[config.mk]
export PLATFORM = asap7
export DESIGN_NAME = tdm_demux_1to8
export DESIGN_NICKNAME = d
export VERILOG_FILES = /design/src/rtl/alu_mux_pkg.sv /design/src/rtl/tdm_slot_counter.sv /design/src/rtl/tdm_demux_1to8.sv
export SDC_FILE = /design/constraint.sdc
export NUM_CORES = 1
export LEC_CHECK = 0
export ABC_AREA = 1
export BUFFER_PORTS_ARGS = -buffer_cell BUFx3_ASAP7_75t_R
export CAP_MARGIN = 15
export CORE_ASPECT_RATIO = 1.2
export CORE_UTILIZATION = 57
export CORNER = WC
export CTS_CLUSTER_SIZE = 28
export DETAILED_ROUTE_END_ITERATION = 7
export PLACE_DENSITY = 0.84
export SLEW_MARGIN = 5
export SYNTH_ARGS = -nofsm -noshare
export SYNTH_HDL_FRONTEND = slang
export SYNTH_SLANG_ARGS = --single-unit
[constraint.sdc]
# times in ps, capacitances in fF
create_clock -name clk -period 362 [get_ports clk]
set_input_delay 18.1 -clock clk [delete_from_list [all_inputs] [get_ports clk]]
set_output_delay 18.1 -clock clk [all_outputs]
set_load 2 [all_outputs]
[src/rtl/alu_mux_pkg.sv]
// Shared slot encoding and FSM state for the ALU 8:1 mux and TDM demux.
// The demux slot index maps directly onto the mux selects {S2,S1,S0}.
package alu_mux_pkg;

   localparam int DEF_N_SLOTS = 8;
   localparam int DEF_SEL_W   = $clog2(DEF_N_SLOTS);

   typedef enum logic {
      HUNT = 1'b0,
      RECV = 1'b1
   } tdm_state_e;

endpackage

[src/rtl/tdm_slot_counter.sv]
// Slot index counter: load-to-1 on sync, step per beat, wrap to 0 after
// the last slot, with a last-slot flag for frame completion.
module tdm_slot_counter
   import alu_mux_pkg::*;
#(
   parameter int N_SLOTS = DEF_N_SLOTS,
   parameter int SEL_W   = $clog2(N_SLOTS)
) (
   input  logic             clk,
   input  logic             rst,
   input  logic             load_i,
   input  logic             inc_i,
   output logic [SEL_W-1:0] slot_o,
   output logic             last_o
);

   logic [SEL_W-1:0] cnt_q;
   logic [SEL_W-1:0] cnt_d;

   assign last_o = (cnt_q == SEL_W'(N_SLOTS - 1));
   assign slot_o = cnt_q;

   always_comb begin
      cnt_d = cnt_q;
      if (load_i) begin
         cnt_d = SEL_W'(1);
      end else if (inc_i) begin
         cnt_d = last_o ? '0 : cnt_q + SEL_W'(1);
      end
   end

   always_ff @(posedge clk) begin
      if (rst) begin
         cnt_q <= '0;
      end else begin
         cnt_q <= cnt_d;
      end
   end

endmodule

[src/rtl/tdm_demux_1to8.sv]
// Serial-to-parallel TDM demux: beat k of a sync-aligned frame lands in
// dout[k]; partial frames interrupted by sync are dropped with frame_err.
module tdm_demux_1to8
   import alu_mux_pkg::*;
#(
   parameter int N_SLOTS = DEF_N_SLOTS,
   parameter int SEL_W   = $clog2(N_SLOTS)
) (
   input  logic               clk,
   input  logic               rst,
   input  logic               din,
   input  logic               din_valid,
   input  logic               sync,
   output logic [SEL_W-1:0]   slot,
   output logic [N_SLOTS-1:0] dout,
   output logic               dout_valid,
   output logic               frame_err
);

   tdm_state_e         state_q;
   logic [N_SLOTS-1:0] shadow_q;
   logic [N_SLOTS-1:0] frame_d;
   logic [N_SLOTS-1:0] dout_q;
   logic               dv_q;
   logic               fe_q;
   logic               cnt_load;
   logic               cnt_inc;
   logic               cnt_last;

   assign cnt_load = din_valid & sync;
   assign cnt_inc  = din_valid & ~sync & (state_q == RECV);

   tdm_slot_counter #(
      .N_SLOTS (N_SLOTS),
      .SEL_W   (SEL_W)
   ) u_cnt (
      .clk    (clk),
      .rst    (rst),
      .load_i (cnt_load),
      .inc_i  (cnt_inc),
      .slot_o (slot),
      .last_o (cnt_last)
   );

   // Shadow with the current beat merged in; the last beat completes dout.
   always_comb begin
      frame_d       = shadow_q;
      frame_d[slot] = din;
   end

   always_ff @(posedge clk) begin
      if (rst) begin
         state_q  <= HUNT;
         shadow_q <= '0;
         dout_q   <= '0;
         dv_q     <= 1'b0;
         fe_q     <= 1'b0;
      end else begin
         dv_q <= 1'b0;
         fe_q <= 1'b0;
         if (din_valid) begin
            unique case (state_q)
               HUNT: begin
                  if (sync) begin
                     shadow_q[0] <= din;
                     state_q     <= RECV;
                  end
               end
               RECV: begin
                  if (sync) begin
                     fe_q        <= 1'b1;
                     shadow_q[0] <= din;
                  end else begin
                     shadow_q <= frame_d;
                     if (cnt_last) begin
                        dout_q  <= frame_d;
                        dv_q    <= 1'b1;
                        state_q <= HUNT;
                     end
                  end
               end
               default: state_q <= HUNT;
            endcase
         end
      end
   end

   assign dout       = dout_q;
   assign dout_valid = dv_q;
   assign frame_err  = fe_q;

endmodule

==> flow_summary_export.csv, run 1 <==
group,metric,value,unit
run_status,outcome,"finished, final reports clean",
clocking,postCtsSetupBuffers,0,
floorplanning,die_h,8.11,um
worst_setup_path,crit_arrival,387,ps
cells_and_area,final_area,20.7,um^2
hold_path,worstHoldStart,"din",
clocking,clock_path_buffers,2,
floorplanning,floorplan.initialDensity,59.4,%
route,dr_wl_m3,149,um
synthesis,synth_xor_area_share,0,%
synthesis,synth_adder_area_share,0,%
sta,fin_crit_sh,93.1,%
floorplanning,die_w,7.09,um
worst_setup_path,path_class,"reg -> reg",
place,postPlaceCellArea,20.0,um^2
cells_and_area,drive_gt1_share,28.0,%
place,gp_congestion,0.467,
clocking,path_clk_slew,55,ps
synthesis,synthTopCellsByArea,"DFFHQNx1, AOI21x1, OAI21x1, NAND2x1, AO21x1",
route,wire_per_inst,1.39,um
flow_run,maxCapViolCount,0,
synthesis,synth_top_area_cell,"DFFHQNx1",
sta,skew,5.50,ps
global_route,grt_pass1_wl,494,um
place,dp_hpwl,223,um
cells_and_area,final_cell_mix,"AOI21x1, DFFHQNx1, INVx1, BUFx3, OAI21x1",
floorplanning,die-area,57.5,um^2
route,first_iter_violations,17,
place,numPortBuffers,17,
route,num_vias,1212,
floorplanning,top_level_ports,18,
cells_and_area,n_fill_cell,162,
cells_and_area,final_common_cell,"AOI21x1",
worst_setup_path,worstReg2RegEnd,"dout[5]",
hold_path,hold_class,"in -> reg",
global_route,grt_max_degree,18,
worst_setup_path,worst_ep_required_time,412,ps
synthesis,synth.top_cell.area_share,34.6,%
pwr,peakVddDrop,0.00282,V
route,first_pass_iters,2,
route,m4_length,21,um
pwr,power.density,4520,mW/mm^2
sta,tightest_slew,121,ps
synthesis,synth_compound_area_share,30.9,%
hold_path,worstHoldPathCells,4,
pwr,static-leakage-power,264,nW
cells_and_area,seq_area,6.12,um^2
worst_setup_path,end_kind,"flip-flop",
sta,final_hold_viol_count,0,
hold_path,min_to,"dout[7]",
synthesis,synthCells,138,
sta,period_needed,337,ps
synthesis,ys_types,21,
clocking,cts_tree,"done",
sta,tns,0,ps
route,via_per_inst,5.91,
global_route,grt_use_total,6.55,%
synthesis,postSynthAreaPerCell,0.128,um^2
clocking,cts.htree.levels,1,
worst_setup_path,r2r_slack,25,ps
route,wirelength,284,um
synthesis,synth_simple_gate_area_share,24.0,%
synthesis,ys_seq_area_share,34.6,%
worst_setup_path,cp_max_fo,6,
sta,relSlewSlack,62.2,%
synthesis,ys_ff_latch,21,
synthesis,netlist_area,17.7,um^2
cells_and_area,diodes,0,
clocking,cts_made_buffers,3,
floorplanning,coreArea,29.8,um^2
worst_setup_path,critPathLaunchType,"flip-flop",
global_route,overflow,0,
clocking,cts_root_buf,"BUFx2",
sta,max_freq,2.97,GHz
worst_setup_path,r2r_cells,6,
worst_setup_path,rr_startpoint,"u_cnt.slot_o[0]",
global_route,grt_pass1_vias,1195,
route,drc_errors,0,
sta,setup_violations,0,
cells_and_area,fin_nets,167,
cells_and_area,area_growth_syn_to_layout,16.8,%
sta,grt_setup_unrepaired,"no",
clocking,clock-sinks,21,
sta,slew_viol_final,0,
synthesis,syn_nets,143,
route,wl_m2,101,um
clocking,clock_latency,69,ps
synthesis,synth_comb_area_leader,"compound AO/OA/AOI/OAI gates",
floorplanning,rows,22,
route,drtAntennaViolNets,0,
synthesis,yosys_warnings,1,
cells_and_area,multi_input_area,9.74,um^2
-- worst max path at each step --
stage	endpoint	start	cells past startpoint
2_1_floorplan	dout[0]	u_cnt.slot_o[0]	6
3_3_place_gp	u_cnt.slot_o[1]	state_q	5
3_5_place_dp	dout[5]	u_cnt.slot_o[0]	6
4_1_cts	dout[5]	u_cnt.slot_o[0]	6
5_1_grt	dout[5]	u_cnt.slot_o[0]	6
6_report	dout[5]	u_cnt.slot_o[0]	6
-- report_power, final --
group	internal [mW]	total (mW)	switching [mW]
Combinational	0.00443	0.0124	0.00774
Clock	0.00878	0.0250	0.0163
Sequential	0.0548	0.0561	0.00127
-- worst max-delay path: stages, from the launching register on --
cell and delay [ps]:
DFFHQNx1 129, BUFx2 55, NOR2x1 33, INVx1 26
OAI21x1 29, AOI21x1 26, NOR2x1 18
-- area by class of cell --
cell class	instances	area share [%]
clock buffers	4	1.41
inverters	21	4.93
multi-input cells	88	47.1
flip-flops and latches	21	29.6
well taps	44	6.20
repair buffers	27	10.8
-- what timing repair did --
| item | CTS | global route |
|---|---|---|
| endpoints found under the hold margin | 12 | 0 |
| resized for setup | 0 | 0 |
| hold buffers | 5 | 0 |
-- per-stage QoR --
stage | cells | power (mW) | utilization [%] | setup slack, ps | hold WS [ps]
after floorplan | 138 | 0.0682 | - | 71.1 | 29.0
after global routing | 205 | 0.0960 | 69.4 | 13.5 | 6.17
after global placement | 196 | 0.0700 | 67.2 | 38.1 | 64.2
after CTS | 205 | 0.0939 | 69.4 | 25.3 | 7.18
final | 205 | 0.0935 | 69.4 | 24.9 | 8.50
after detailed placement | 196 | 0.0701 | 67.2 | 33.0 | 65.3
-- cell usage after synthesis --
| cell | n |
|---|---|
| INVx1 | 18 |
| NAND3x1 | 4 |
| OAI21x1 | 15 |
| NAND2x1 | 11 |
| NAND2x2 | 4 |
| BUFx3 | 2 |
| AOI21x1 | 23 |
| NOR3x1 | 1 |
| DFFHQNx1 | 21 |
| NOR2x2 | 3 |
| AND2x2 | 3 |
| BUFx2 | 3 |
| AO21x1 | 10 |
| AND3x1 | 2 |
| AND2x4 | 1 |
| BUFx6f | 3 |
| AOI211x1 | 1 |
| NOR2x1 | 9 |
| INVx3 | 2 |
| AND4x1 | 1 |
| INVx4 | 1 |
-- flip-flops by register name, indices dropped and copies added (netlist names) --
register and count:
dout 8, shadow_q 7, u_cnt.slot_o 3, dout_valid 1, frame_err 1, state_q 1
-- layer usage --
layer  global-route usage, %  share of wire, %  vias to the layer above
M1                         -                 -                      489
M2                      13.6                36                      647
M3                      13.8                52                       61
M4                      1.82               7.4                       15
M5                      2.46               3.9                        0
M6                         0                 0                        0
M7                         0                 0                        -
-- cell families (layout without fill, tap and decap cells) --
logic type,Yosys count,after routing
AOI/OAI and AO/OA,49,49
and+or+nand+nor,39,39
buffers and inverters,29,52
DFF,21,21
Power figures use the tool's default switching activity.
==> run 2, diff against run 1 <==
==> constraint.sdc (replaced) <==
# times in ps, capacitances in fF
create_clock -name clk -period 362 [get_ports clk]
set_input_delay 72.4 -clock clk [delete_from_list [all_inputs] [get_ports clk]]
set_output_delay 72.4 -clock clk [all_outputs]
set_load 2 [all_outputs]
==> run 2 against run 1 <==
Effect of this change: power is 0.66% lower; core utilization fell by 1.2 points; wire length grew 2.1%; critical path depth down 4; first-iteration DRC count decreased by 59%.
==> flow_summary_export.csv, run 2 (synthesized netlist as in run 1, its figures left out) <==
group,metric,value,unit
floorplanning,top_level_ports,18,
floorplanning,die_h,8.11,um
pwr,clkPwrFrac,27.1,%
worst_setup_path,r2r_cells,6,
pwr,seqPwrFrac,60.4,%
pwr,peakVddDrop,0.00238,V
worst_setup_path,path_delay_family,"flip-flops",
worst_setup_path,cp_slowest_cell,"DFFHQNx1",
route,num_vias,1190,
route,first_pass_iters,2,
route,wirelength,290,um
global_route,grt_pass1_vias,1195,
clocking,clock-sinks,21,
pwr,p_sw,0.0252,mW
sta,setup_violations,0,
sta,fin_ws,12.6,ps
global_route,overflow,0,
worst_setup_path,cp_num_buf_inv,2,
place,gp_congestion,0.480,
sta,max_freq,2.86,GHz
pwr,static-leakage-power,259,nW
route,first_iter_violations,7,
sta,final_hold_viol_count,0,
cells_and_area,fin_nets,162,
sta,tightest_slew,121,ps
pwr,power.internal,0.0674,mW
sta,grt_setup_unrepaired,"no",
sta,slew_viol_final,0,
sta,period_needed,349,ps
global_route,grt_use_total,6.82,%
worst_setup_path,end_kind,"output pin",
clocking,cts_tree,"done",
worst_setup_path,worstReg2RegEnd,"shadow_q[5]",
sta,fin_crit_sh,96.5,%
sta,tns,0,ps
flow_run,maxCapViolCount,0,
worst_setup_path,cp_cell_sequence,"INVx3, BUFx3",
sta,holdWs,34.8,ps
cells_and_area,final_cell_mix,"AOI21x1, DFFHQNx1, INVx1, BUFx3, OAI21x1",
sta,skew,7.28,ps
worst_setup_path,rr_startpoint,"u_cnt.slot_o[0]",
clocking,cts.htree.levels,1,
floorplanning,rows,22,
global_route,grt_max_degree,18,
route,drc_errors,0,
cells_and_area,largest_register_ffs,8,
pwr,combinationalPowerShare,12.5,%
hold_path,hold_class,"in -> reg",
sta,relSlewSlack,62.3,%
clocking,clock_path_buffers,2,
clocking,cts_made_buffers,3,
route,wire_per_inst,1.45,um
worst_setup_path,crit_arrival,277,ps
worst_setup_path,critPathLaunchType,"flip-flop",
floorplanning,floorplan.initialDensity,59.4,%
clocking,clock_latency,71,ps
clocking,cts_root_buf,"BUFx2",
run_status,outcome,"finished, final reports clean",
pwr,power.density,4570,mW/mm^2
pwr,sw_frac_of_total,27.1,%
worst_setup_path,r2r_slack,20,ps
clocking,postCtsSetupBuffers,0,
pwr,fin_total_pwr,0.0929,mW
clocking,cts-resized-gates,0,
route,drtAntennaViolNets,0,
cells_and_area,postLayoutCoreUtil,68.1,%
floorplanning,coreArea,29.8,um^2
floorplanning,die_w,7.09,um
place,dp_hpwl,233,um
worst_setup_path,path_class,"reg -> out",
clocking,path_clk_slew,57,ps
cells_and_area,diodes,0,
place,post-place-ws,32.1,ps
hold_path,worstHoldStart,"sync",
hold_path,worstHoldPathCells,3,
floorplanning,die-area,57.5,um^2
clocking,ctsHoldBuffers,0,
worst_setup_path,cp_max_fo,6,
place,numPortBuffers,17,
cells_and_area,area_growth_syn_to_layout,14.7,%
worst_setup_path,worst_ep_required_time,290,ps
cells_and_area,final_common_cell,"AOI21x1",
worst_setup_path,critical-path-max-stage-delay,136,ps
hold_path,min_to,"shadow_q[0]",
cells_and_area,drive_gt1_share,25.6,%
route,via_per_inst,5.95,
global_route,grt_pass1_wl,507,um
run 2: changes by cell type in the layout (fill, tap and decap cells not counted):
| cell | delta |
|---|---|
| BUFx2 | -5 |
run 2: through the flow:
stage | instances | area (um^2)
2_1_floorplan | 138 | 17.7
3_3_place_gp | 196 | 20.0
3_5_place_dp | 196 | 20.0
4_1_cts | 200 | 20.3
5_1_grt | 200 | 20.3
6_report | 200 | 20.3
run 2: worst max-delay path by stage:
stage	startpoint	endpoint	slack, ps	cells after the start
after floorplan	u_cnt.slot_o[0]	dout[0]	71	6
after global placement	u_cnt.slot_o[0]	dout[5]	38	6
after detailed placement	u_cnt.slot_o[0]	shadow_q[5]	32	6
after CTS	u_cnt.slot_o[1]	slot[1]	15	2
after global routing	u_cnt.slot_o[1]	slot[1]	3	2
final	u_cnt.slot_o[1]	slot[1]	13	2
run 2: routing by layer:
layer	wire length, um	global-route usage, %	vias to the layer above
M2	107	13.8	652
M1	-	-	479
M5	13	3.32	0
M3	152	14.0	44
M6	0	0	0
M4	17	1.97	15
M7	0	0	-
run 2: power groups by stage:
stage	sequential (mW)	combinational [mW]	clock, mW
after floorplan	0.0578	0.0104	0
final	0.0561	0.0117	0.0251
after detailed placement	0.0585	0.0117	0
after global placement	0.0584	0.0115	0
after global routing	0.0562	0.0122	0.0273
after CTS	0.0561	0.0117	0.0251
run 2: layout make-up:
type	count	area [um^2]
fill	164	9.51
multi-input combinational	88	9.74
sequential	21	6.12
clock buffer	4	0.292
tap	44	1.28
timing repair buffer	22	1.87
inverter	21	1.02
run 2: worst min-delay path: cells and delay by family:
kind / cells / cell delay [ps]
AOI/OAI and AO/OA: 2 / 36
buffers and inverters: 1 / 27
==> run 3, diff against run 2 <==
- CORE_UTILIZATION: 57 -> 51
- PLACE_DENSITY: 0.84 -> 0.8
- clock period: 362 -> 290 ps (I/O delays scaled with it)
==> run 3 against run 2 <==
Effect of this change: the run now ends with negative setup slack unresolved; critical endpoint is now dout[0]; non-clock buffer count grew 19; sequential share of layout area down 3.9 points; first-iteration DRC count rose by 14%; clock power grew 65%; sequential power rose by 24%; via count up 8.7%; power grew 43%; global-route usage rose by 0.42 points; flip-flop and latch count unchanged.
==> flow_summary_export.csv, run 3 (synthesized netlist as in run 1, its figures left out) <==
group,metric,value,unit
run_status,outcome,"finished, violations left",
run_status,violations,"negative setup slack",
cells_and_area,n_fill_cell,157,
place,numPortBuffers,17,
global_route,grt_pass1_vias,1266,
worst_setup_path,critPathLaunchType,"flip-flop",
place,dp_hpwl,240,um
sta,setup_violations,18,
route,drtAntennaViolNets,0,
sta,period_needed,328,ps
hold_path,worstHoldStart,"rst",
global_route,grt_pass1_wl,555,um
worst_setup_path,worst_ep_required_time,341,ps
sta,max_freq,3.05,GHz
cells_and_area,final_common_cell,"AOI21x1",
place,gp_congestion,0.481,
route,drc_errors,0,
floorplanning,coreArea,33.2,um^2
global_route,grt_use_total,7.25,%
sta,holdWs,13.4,ps
clocking,cts.htree.levels,1,
sta,grt_setup_unrepaired,"yes",
place,post-place-ws,-25.7,ps
route,via_per_inst,5.82,
floorplanning,top_level_ports,18,
clocking,cts_made_buffers,3,
sta,slew_viol_final,0,
sta,skew,6.80,ps
pwr,static-leakage-power,338,nW
cells_and_area,largest_register_ffs,8,
route,first_pass_iters,2,
clocking,clock-sinks,21,
cells_and_area,final_cell_mix,"AOI21x1, DFFHQNx1, BUFx3",
clocking,ctsHoldBuffers,0,
clocking,cts_tree,"done",
sta,final_hold_viol_count,0,
cells_and_area,final_cells,222,
sta,tns,-474,ps
sta,fin_crit_sh,113,%
sta,tightest_slew,144,ps
global_route,overflow,0,
worst_setup_path,cp_max_fo,4,
route,wire_per_inst,1.55,um
worst_setup_path,startpoint,"u_cnt.slot_o[1]",
route,num_vias,1293,
worst_setup_path,rr_startpoint,"u_cnt.slot_o[1]",
hold_path,hold_class,"in -> reg",
floorplanning,die_h,8.46,um
flow_run,maxCapViolCount,0,
pwr,power.density,5690,mW/mm^2
clocking,clock_path_buffers,2,
global_route,grt_max_degree,14,
clocking,clock_latency,72,ps
pwr,peakVddDrop,0.00475,V
clocking,path_clk_slew,61,ps
sta,relSlewSlack,55.0,%
floorplanning,die-area,62.4,um^2
cells_and_area,diodes,0,
floorplanning,floorplan.initialDensity,53.4,%
worst_setup_path,end_kind,"flip-flop",
place,placed_cells,208,
cells_and_area,fin_nets,182,
clocking,cts_root_buf,"BUFx2",
worst_setup_path,crit_arrival,379,ps
route,first_iter_violations,8,
sta,fin_ws,-37.9,ps
floorplanning,die_w,7.38,um
cells_and_area,seq_area,6.12,um^2
route,wirelength,345,um
cells_and_area,area_growth_syn_to_layout,31.8,%
worst_setup_path,path_class,"reg -> reg",
cells_and_area,multi_input_area,10.3,um^2
pwr,fin_total_pwr,0.133,mW
floorplanning,rows,23,
cells_and_area,drive_gt1_share,37.5,%
run 3: changes by cell type in the layout (fill, tap and decap cells not counted), moves of 2 or more:
cell / delta
INVx1: -2
BUFx2: +5
BUFx3: +3
BUFx6f: +9
INVx2: +2
NOR2x2: +2
run 3: critical path: stages, from the launching register on:
cell and delay, ps:
DFFHQNx1 101, BUFx6f 38, BUFx3 30, BUFx12f 28, NAND2x2 20, INVx2 17, AOI21x1 27, OAI21x1 22
AOI21x1 20
run 3: cell type report:
type | instances | area share (%)
well taps | 46 | 5.74
clock buffers | 4 | 1.81
flip-flops and latches | 21 | 26.2
inverters | 21 | 4.56
repair buffers | 41 | 17.7
multi-input cells | 89 | 43.9
run 3: path summary, 6_finish.rpt:
check                     end  slack [ps]  depth (start not counted)
setup / recovery      dout[0]         -38                          8
hold / removal    shadow_q[4]          13                          2
setup reg to reg      dout[0]         -38                          8
hold reg to reg       dout[1]          97                          3
run 3: power breakdown:
part / total (mW) / internal (mW) / leakage (nW) / switching (mW)
sequential: 0.0696 / 0.0684 / 53.7 / 0.00111
clock: 0.0415 / 0.0197 / 7.07 / 0.0218
combinational: 0.0219 / 0.00932 / 277 / 0.0123
total: 0.133 / 0.0974 / 338 / 0.0352
run 3: repair_timing:
item                       4_1_cts  5_1_grt
gates cloned                     1        0
pin swaps                       10        8
setup buffers                    6        4
gates resized for setup         14       10
setup endpoints to repair       20       21
run 3: metrics by stage:
stage | area, um^2 | util, %
global route | 23.4 | 70.4
CTS | 22.5 | 67.6
global placement | 21.1 | 63.5
detailed placement | 21.1 | 63.5
finish | 23.4 | 70.4
floorplan | 17.7 | -
run 3: per-layer routing:
metal	wire (um)	GRT usage, %	up-vias
M4	26	2.24	13
M2	116	14.1	699
M3	189	16.1	63
M1	-	-	518
M7	0	0	-
M5	13	2.35	0
M6	0	0	0
